--- src/rtl/pe_rst_seq.sv ---
// PE reset sequencer: holds PE in reset, latches stable straps as the power-up contract, re-sequences on soft request.
// Outputs registered (change on the triggering edge); no backpressure, the soft request is edge-detected from a level.
module pe_rst_seq #(
  parameter int N_PUC         = 2,
  parameter int HOLD_CYCLES   = 16,
  parameter int STABLE_CYCLES = 4,
  parameter int CNT_W         = 8
) (
  input  logic             clk_i,
  input  logic             reset_i,
  input  logic [N_PUC-1:0] strap_i,
  input  logic             pe_reset_req_i,
  output logic             pe_reset_o,
  output logic [N_PUC-1:0] puc_o,
  output logic             puc_valid_o,
  output logic [1:0]       rst_cause_o,
  output logic [CNT_W-1:0] rst_count_o
);

  localparam int MAX_C = (HOLD_CYCLES > STABLE_CYCLES) ? HOLD_CYCLES : STABLE_CYCLES;
  localparam int CW    = $clog2(MAX_C + 1);

  localparam logic [1:0] CAUSE_POR  = 2'b01;
  localparam logic [1:0] CAUSE_SOFT = 2'b10;

  typedef enum logic [1:0] {HOLD, SAMPLE, RUN, SOFT} state_t;

  state_t           state_q, state_d;
  logic [CW-1:0]    hold_q, hold_d;
  logic [CW-1:0]    stab_q, stab_d;
  logic [N_PUC-1:0] sync1_q, strap_s, strap_prev;
  logic             req_prev;
  logic             pe_rst_q, pe_rst_d;
  logic [N_PUC-1:0] puc_q, puc_d;
  logic             vld_q, vld_d;
  logic [1:0]       cause_q, cause_d;
  logic [CNT_W-1:0] cnt_q, cnt_d;

  // Strap synchroniser and request history run in every state.
  always_ff @(posedge clk_i or negedge reset_i) begin
    if (!reset_i) begin
      sync1_q    <= '0;
      strap_s    <= '0;
      strap_prev <= '0;
      req_prev   <= 1'b0;
    end else begin
      sync1_q    <= strap_i;
      strap_s    <= sync1_q;
      strap_prev <= strap_s;
      req_prev   <= pe_reset_req_i;
    end
  end

  always_ff @(posedge clk_i or negedge reset_i) begin
    if (!reset_i) begin
      state_q  <= HOLD;
      hold_q   <= '0;
      stab_q   <= '0;
      pe_rst_q <= 1'b0;
      puc_q    <= '0;
      vld_q    <= 1'b0;
      cause_q  <= CAUSE_POR;
      cnt_q    <= '0;
    end else begin
      state_q  <= state_d;
      hold_q   <= hold_d;
      stab_q   <= stab_d;
      pe_rst_q <= pe_rst_d;
      puc_q    <= puc_d;
      vld_q    <= vld_d;
      cause_q  <= cause_d;
      cnt_q    <= cnt_d;
    end
  end

  always_comb begin
    state_d  = state_q;
    hold_d   = hold_q;
    stab_d   = stab_q;
    pe_rst_d = pe_rst_q;
    puc_d    = puc_q;
    vld_d    = vld_q;
    cause_d  = cause_q;
    cnt_d    = cnt_q;
    unique case (state_q)
      HOLD: begin
        pe_rst_d = 1'b0;
        hold_d   = hold_q + CW'(1);
        if (hold_q == CW'(HOLD_CYCLES - 1)) state_d = SAMPLE;
      end
      SAMPLE: begin
        pe_rst_d = 1'b0;
        if (strap_s != strap_prev) begin
          stab_d = '0;
        end else if (stab_q == CW'(STABLE_CYCLES - 1)) begin
          stab_d   = '0;
          puc_d    = strap_s;
          vld_d    = 1'b1;
          pe_rst_d = 1'b1;
          state_d  = RUN;
        end else begin
          stab_d = stab_q + CW'(1);
        end
      end
      RUN: begin
        pe_rst_d = 1'b1;
        if (pe_reset_req_i && !req_prev) begin
          pe_rst_d = 1'b0;
          cause_d  = CAUSE_SOFT;
          hold_d   = '0;
          state_d  = SOFT;
          if (cnt_q != {CNT_W{1'b1}}) cnt_d = cnt_q + CNT_W'(1);
        end
      end
      SOFT: begin
        pe_rst_d = 1'b0;
        hold_d   = hold_q + CW'(1);
        if (hold_q == CW'(HOLD_CYCLES - 1)) begin
          pe_rst_d = 1'b1;
          state_d  = RUN;
        end
      end
      default: state_d = HOLD;
    endcase
  end

  assign pe_reset_o  = pe_rst_q;
  assign puc_o       = puc_q;
  assign puc_valid_o = vld_q;
  assign rst_cause_o = cause_q;
  assign rst_count_o = cnt_q;

endmodule

--- config.mk ---
export PLATFORM = asap7
export DESIGN_NAME = pe_rst_seq
export DESIGN_NICKNAME = d
export VERILOG_FILES = /design/src/rtl/pe_rst_seq.sv
export SDC_FILE = /design/constraint.sdc
export NUM_CORES = 1
export LEC_CHECK = 0
export ABC_AREA = 1
export BUFFER_PORTS_ARGS = -buffer_cell BUFx2_ASAP7_75t_R
export CORE_MARGIN = 1
export CORE_UTILIZATION = 40
export CORNER = BC
export DETAILED_ROUTE_END_ITERATION = 12
export GPL_TIMING_DRIVEN = 1
export SYNTH_ARGS = -nofsm -noshare
export SYNTH_HDL_FRONTEND = slang
export SYNTH_SLANG_ARGS = --single-unit
--- constraint.sdc ---
# times in ps, capacitances in fF
create_clock -name clk_i -period 170 [get_ports clk_i]
set_clock_uncertainty 5 [all_clocks]
set_input_delay 25.5 -clock clk_i [delete_from_list [all_inputs] [get_ports clk_i]]
set_output_delay 25.5 -clock clk_i [all_outputs]
set_load 5 [all_outputs]
==> flow_summary.json, run 1 <==
{
  "status": "completed",
  "seq_area_frac_synth": 0.493,
  "placed_area_um2": 30.2,
  "post_route_cells_drive_above_1_share": 0.325,
  "crit_path_cell_trace": "NOR2x2 -> NAND2x2 -> NOR3x2 -> AOI21x1 -> NAND2x1 -> NAND2x1",
  "diodes": 0,
  "global_route.usage.m4": 0.0255,
  "floorplan.die.width_um": 9.97,
  "final_max_tran_viols": 0,
  "grt_start_max_net_pins": 29,
  "starting_density_of_the_core": 0.409,
  "final_hold_viol_count": 0,
  "clock_sinks": 33,
  "worstSetupEndpointType": "flop",
  "longest_individual_stage_delay_on_the_worst_path_ps": 54,
  "worst-r2r-cell-count": 6,
  "design_power_total_uw": 778,
  "synth_top_cell_by_area": "DFFASRHQNx1",
  "fmax_mhz": 6060,
  "top_level_ports": 19,
  "synth-async-reset-ratio": 1.00,
  "worst_slack_after_detailed_placement_ps": 9.07,
  "globalRoute.busiestLayer": "M2",
  "die_area_um2": 99.4,
  "max-cap-violations": 0,
  "netlist_area_um2": 25.4,
  "first_global_vias": 1478,
  "final_cycle_utilization_of_the_critical_path": 0.970,
  "timing.hold.worst.class": "primary input to flop",
  "worst_slack_ps": 5.08,
  "min_period_ps": 165,
  "wl_um": 363,
  "dominantRegCellSynth": "DFFASRHQNx1",
  "fin_util": 0.512,
  "htree_levels": 2,
  "max-slew-margin-rel": 0.711,
  "routed_via_density": 5.01,
  "cp.buffers_inverters": 0,
  "die_y_um": 9.97,
  "worstSkewPairLatency_ps": 38,
  "first_pass_grt_wire_length_um": 644,
  "setup_viol": 0,
  "nFillCells": 335,
  "drt_drc_violations_left": 0,
  "groute.usage.overall": 0.0507,
  "cts-buffers-inserted": 5,
  "cp_top_family": "simple AND/OR/NAND/NOR gates",
  "nNetsFinal": 238,
  "antenna_viol_nets_final": 0,
  "synth_top_cells_by_area": "DFFASRHQNx1, NAND2x1, INVx1",
  "synth_largest_type_area_fraction": 0.493,
  "area_of_all_placed_cells_without_fillers_um2": 31.8,
  "rows": 29,
  "area_growth_from_synthesis_to_layout_pct": 25.3,
  "dp.final_hpwl_um": 279,
  "clock_tree.buffer_depth": 2,
  "instances_no_fill": 292,
  "cp_most_frequent_cell": "NAND2x1",
  "static-leakage-power_nw": 15.5,
  "startpoint_type": "flop",
  "timing_worst_slew_pin_value_ps": 92.5,
  "m2_resource_use_gr": 0.108,
  "worst_hold_startpoint": "strap_i[0]",
  "worst-r2r-setup-slack_ps": 5,
  "pwr_per_cell_area_nw_per_um2": 24400,
  "worstPathMaxFanout": 6,
  "clkTransAtPathRegs_ps": 25,
  "clock-root-buffer": "BUFx2",
  "worst_hold_path_endpoint": "sync1_q[0]$_DFF_PN0_",
  "worst_ir_drop_vdd_mv": 5.07,
  "crit_slowest_cell": "DFFASRHQNx1",
  "criticalPathCategory": "flop to flop",
  "detail_route.first_pass.iterations": 2,
  "whs_path_depth": 3,
  "gr-usage-m3": 0.0992,
  "post_synthesis_mean_instance_area_um2": 0.157,
  "gr_overflow_total": 0,
  "number_of_warning_messages_in_the_yosys_log": 1,
  "synth_seq_cells": 33,
  "worstReg2RegStart": "rst_count_o[0]$_DFFE_PN0P_",
  "r2r-end": "rst_count_o[5]$_DFFE_PN0P_",
  "core_um2": 62.2,
  "hold-worst-slack_ps": 2.86,
  "detail_route.wl_per_cell_um": 1.24,
  "required_time_worst_endpoint_ps": 193,
  "synthesis.instances": 162,
  "synth_cell_type_count": 31,
  "drtIter0Drc": 5,
  "finalWeightedCongestion": 0.514,
  "vias": 1464,
  "rsz0062_at_grt": "yes",
  "dp.cells": 275,
  "cp.arrival_ps": 188,
  "accumulated_negative_setup_slack_ps": 0,
  "tritoncts": "done",
  "port-buffer-count": 18
}
==> tightest hold or removal path, cell delays in order <==
cell	delay (ps)
BUFx2	11
BUFx2	12
BUFx2	12
==> synthesized netlist by cell type, types with 2 or more instances <==
cell,instances
AND2x2,5
AO21x1,5
AOI21x1,8
AOI22x1,2
DFFASRHQNx1,33
INVx1,27
INVx2,4
NAND2x1,18
NAND2x2,5
NAND3x1,4
NOR2x1,10
NOR2x2,5
OA21x2,4
OAI21x1,8
XNOR2x1,2
XNOR2x2,2
XOR2x1,5
XOR2x2,2
==> cell usage in the layout (no fill, tap or decap), types with 2 or more instances in the layout <==
cell type    count
AND2x2           5
AO21x1           5
AOI21x1          8
AOI22x1          2
BUFx12           2
BUFx2           30
BUFx3            9
DFFASRHQNx1     33
INVx1           26
INVx2            5
INVx4            2
NAND2x1         18
NAND2x2          5
NAND3x1          4
NOR2x1          10
NOR2x2           5
OA21x2           4
OAI21x1          8
TIEHIx1         33
XNOR2x1          2
XNOR2x2          2
XOR2x1           5
XOR2x2           2
==> registers in the layout, indices dropped and copies added, names as in the netlist, 2 cells and up <==
signal / count
rst_count_o: 8
hold_q: 5
stab_q: 5
puc_o: 2
rst_cause_o: 2
state_q: 2
strap_prev: 2
strap_s: 2
sync1_q: 2
==> cell type report <==
class | instances | area (µm²) | area share
multi-input combinational | 93 | 11.0 | 0.346
tie | 33 | 1.44 | 0.0454
sequential | 33 | 12.5 | 0.393
timing repair buffer | 34 | 2.61 | 0.0820
clock inverter | 1 | 0.0875 | 0.00275
inverter | 33 | 1.62 | 0.0509
clock buffer | 7 | 0.831 | 0.0261
tap | 58 | 1.69 | 0.0532
==> worst max path at each step <==
stage,startpoint,endpoint,slack (ps),cells past startpoint
floorplan,state_q[0]$_DFFE_PN0P_,rst_count_o[0]$_DFFE_PN0P_,10,6
global route,rst_count_o[0]$_DFFE_PN0P_,rst_count_o[5]$_DFFE_PN0P_,-0.5,6
global placement,state_q[0]$_DFFE_PN0P_,rst_count_o[0]$_DFFE_PN0P_,11,6
CTS,rst_count_o[7]$_DFFE_PN0P_,rst_count_o[7],0.4,2
finish,rst_count_o[0]$_DFFE_PN0P_,rst_count_o[5]$_DFFE_PN0P_,5,6
detailed placement,state_q[0]$_DFFE_PN0P_,rst_count_o[5]$_DFFE_PN0P_,9,7
==> logic make-up (layout without fill, tap and decap cells) <==
kind of cell / count (synthesis) / count (layout) / share of synthesized area
compound gates: 29 / 29 / 0.129
xor+xnor: 11 / 11 / 0.0735
other cells: 1 / 33 / 0.00172
flops: 33 / 33 / 0.493
buf+inv: 35 / 75 / 0.0718
simple gates: 53 / 53 / 0.231
==> report_power, final <==
group / leakage [nW] / switching, mW / total [mW] / internal (mW)
Sequential: 3.59 / 0.0328 / 0.299 / 0.267
Clock: 0.739 / 0.105 / 0.227 / 0.123
Combinational: 11.1 / 0.150 / 0.251 / 0.101
==> repair_timing <==
item	CTS	global route
endpoints found under the setup margin	1	3
setup buffers	1	1
gates resized for setup	0	2
endpoints found under the hold margin	29	1
pin swaps	0	2
hold buffers	7	1
==> metal layers <==
metal | routed length, µm | vias up
M7 | 0 | -
M6 | 0 | 0
M5 | 9 | 0
M4 | 27 | 12
M3 | 178 | 43
M2 | 148 | 821
M1 | - | 588
Note: power is estimated with default switching activity, not from simulation.
==> inputs of run 2 (changes only) <==
--- a/config.mk
+++ b/config.mk
@@ -5,13 +5,12 @@
 export SDC_FILE = /design/constraint.sdc
 export NUM_CORES = 1
 export LEC_CHECK = 0
-export ABC_AREA = 1
 export BUFFER_PORTS_ARGS = -buffer_cell BUFx2_ASAP7_75t_R
 export CORE_MARGIN = 1
 export CORE_UTILIZATION = 40
 export CORNER = BC
 export DETAILED_ROUTE_END_ITERATION = 12
-export GPL_TIMING_DRIVEN = 1
+export GPL_TIMING_DRIVEN = 0
 export SYNTH_ARGS = -nofsm -noshare
 export SYNTH_HDL_FRONTEND = slang
 export SYNTH_SLANG_ARGS = --single-unit
==> run 2 against run 1 <==
- the flow now finishes with violations (negative setup slack)
- area after synthesis decreased by 9.2%
- core utilization up 4.0 points
- synthesized cell count is 9.3% lower
- die area down 7.4%
- cell area down 4.4%
- register-to-register slack worse by 6 ps
- non-clock buffer count grew 10
- highest routed layer unchanged
==> flow_summary.json, run 2 <==
{
  "yosys-top-cells-count": "DFFASRHQNx1, INVx1, AO21x1",
  "drt_drc_violations_left": 0,
  "accumulated_negative_setup_slack_ps": -1.16,
  "m2_routed_length_um": 146,
  "synth_top_cell_by_area": "DFFASRHQNx1",
  "die_y_um": 9.59,
  "nFillCells": 337,
  "first_global_vias": 1451,
  "criticalPathCategory": "flop to flop",
  "tritoncts": "done",
  "startpoint_type": "flop",
  "rsz0062_at_grt": "yes",
  "area_of_all_placed_cells_without_fillers_um2": 30.4,
  "final_cycle_utilization_of_the_critical_path": 1.01,
  "rows": 27,
  "routed_via_density": 5.51,
  "dp.final_hpwl_um": 269,
  "yosys.cell_count.top_type": "DFFASRHQNx1",
  "m3RoutedLength_um": 202,
  "synth_seq_cells": 33,
  "timing_worst_slew_pin_value_ps": 114,
  "nNetsFinal": 232,
  "mostFrequentLayoutCells": "DFFASRHQNx1, TIEHIx1, BUFx2, INVx1, BUFx3",
  "max-slew-margin-rel": 0.645,
  "required_time_worst_endpoint_ps": 192,
  "failed_checks": "negative setup slack",
  "area_growth_from_synthesis_to_layout_pct": 31.9,
  "wl_um": 384,
  "clock_tree.buffer_depth": 2,
  "static-leakage-power_nw": 15.7,
  "worstSetupEndpointType": "flop",
  "vias": 1554,
  "fmax_mhz": 5840,
  "min_period_ps": 171,
  "clock_sinks": 33,
  "placed_area_um2": 27.5,
  "detail_route.wl_per_cell_um": 1.36,
  "first_pass_grt_wire_length_um": 653,
  "hold-worst-slack_ps": 3.18,
  "die_area_um2": 92.0,
  "clkTransAtPathRegs_ps": 23,
  "setup_viol": 1,
  "post_route_cells_drive_above_1_share": 0.355,
  "seq_area_frac_synth": 0.543,
  "clock-root-buffer": "BUFx2",
  "diodes": 0,
  "top_level_ports": 19,
  "groute.usage.overall": 0.0566,
  "dominantRegCellSynth": "DFFASRHQNx1",
  "port-buffer-count": 18,
  "starting_density_of_the_core": 0.418,
  "gr_overflow_total": 0,
  "final_max_tran_viols": 0,
  "final_hold_viol_count": 0,
  "htree_levels": 2,
  "drtIter0Drc": 17,
  "core_um2": 55.1,
  "cts-buffers-inserted": 5,
  "status": "finished, violations left",
  "worst_ir_drop_vdd_mv": 6.55,
  "worstPathMaxFanout": 5,
  "cp.arrival_ps": 193,
  "worstSkewPairLatency_ps": 37,
  "floorplan.die.width_um": 9.59,
  "netlist_area_um2": 23.1,
  "worst_slack_ps": -1.16,
  "antenna_viol_nets_final": 0,
  "grt_start_max_net_pins": 34,
  "pwr_per_cell_area_nw_per_um2": 34200,
  "synthesis.instances": 147,
  "synth_cell_type_count": 30,
  "max-cap-violations": 0,
  "timing.hold.worst.class": "primary input to flop",
  "largest_register_ffs": 8,
  "synth_top_cells_by_area": "DFFASRHQNx1, XNOR2x2, INVx1",
  "detailroute.wirelength.m4_um": 20,
  "post_synthesis_mean_instance_area_um2": 0.157,
  "synth_largest_type_area_fraction": 0.543,
  "finalWeightedCongestion": 0.535,
  "detail_route.first_pass.iterations": 3,
  "synth-async-reset-ratio": 1.00,
  "number_of_warning_messages_in_the_yosys_log": 1
}
==> run 2: cell count changes in the layout (fill, tap and decap cells not counted), moves of 4 or more <==
cell     previous run  this run
XOR2x1              5         0
NOR2x2              5         0
OAI21x1             8         4
AOI21x1             8         4
XNOR2x2             2         8
OR4x1               0         5
BUFx3               9        15
AO21x1              5        10
NAND2x1            18         7
NAND2x2             5         0
==> run 2: critical path, cell delays in order, from the launching register on <==
cell	delay [ps]
DFFASRHQNx1	45
BUFx6f	15
AND3x4	20
OA211x2	27
AND4x2	27
XNOR2x2	21
==> run 2: repair_timing <==
item	in CTS	in global routing
gates cloned	0	1
setup buffers	8	7
resized for setup	4	2
pin swaps	3	4
hold buffers	7	0
endpoints found under the setup margin	9	8
endpoints found under the hold margin	6	0
==> run 2: worst paths after layout <==
path                                             start  slack [ps]  cells after the start                    endpoint
worst max register to register  state_q[0]$_DFFE_PN0P_          -1                      5  rst_count_o[4]$_DFFE_PN0P_
min in group asynchronous                      reset_i           9                      2       hold_q[1]$_DFFE_PN0P_
worst min-delay path                        strap_i[1]           3                      3        sync1_q[1]$_DFF_PN0_
worst max-delay path            state_q[0]$_DFFE_PN0P_          -1                      5  rst_count_o[4]$_DFFE_PN0P_
worst min register to register    sync1_q[0]$_DFF_PN0_          27                      1        strap_s[0]$_DFF_PN0_
max in group asynchronous                      reset_i         104                      2  rst_cause_o[0]$_DFFE_PN1P_
==> run 2: kinds of logic (layout without fill, tap and decap cells) <==
logic type	count (synthesis)	count (layout)	synth area share
AO/OA/AOI/OAI	28	28	0.135
AND/OR/NAND/NOR	46	46	0.186
XOR/XNOR	10	10	0.0702
flip-flops	33	33	0.543
buffers and inverters	29	78	0.0639
other	1	33	0.00190
==> run 2: power breakdown <==
part	switching [mW]	internal, mW	total (mW)	leakage, nW
logic	0.249	0.230	0.479	11.5
registers	0.0548	0.329	0.384	3.79
clock network	0.100	0.0766	0.177	0.462
total	0.404	0.636	1.04	15.7
==> run 2: final cells by class <==
type	count	area (µm²)	area share
plain buffers	3	0.437	0.0144
repair buffers	41	3.21	0.105
tie cells	33	1.44	0.0475
multi-input cells	84	9.39	0.309
clock inverters	1	0.0729	0.00240
clock buffers	7	0.612	0.0201
inverters	26	1.17	0.0384
flip-flops and latches	33	12.5	0.411
well taps	54	1.57	0.0518
==> run 2: through the flow <==
| step | worst slack, ps | std cells | util | power [mW] |
|---|---|---|---|---|
| detailed placement | -4.95 | 251 | 0.499 | 0.808 |
| finish | -1.16 | 282 | 0.552 | 1.04 |
| floorplan | -0.905 | 179 | - | 0.740 |
| global placement | -5.60 | 251 | 0.499 | 0.803 |
| global route | -3.41 | 282 | 0.552 | 1.08 |
| CTS | -0.575 | 274 | 0.538 | 1.02 |
==> run 2: routing by layer <==
metal  up-vias  GRT usage  part of all wire
M1         607          -                 -
M7           -          0                 0
M4          15     0.0228             0.052
M6           0          0                 0
M2         874      0.116              0.38
M3          58      0.117              0.53
M5           0     0.0210             0.034
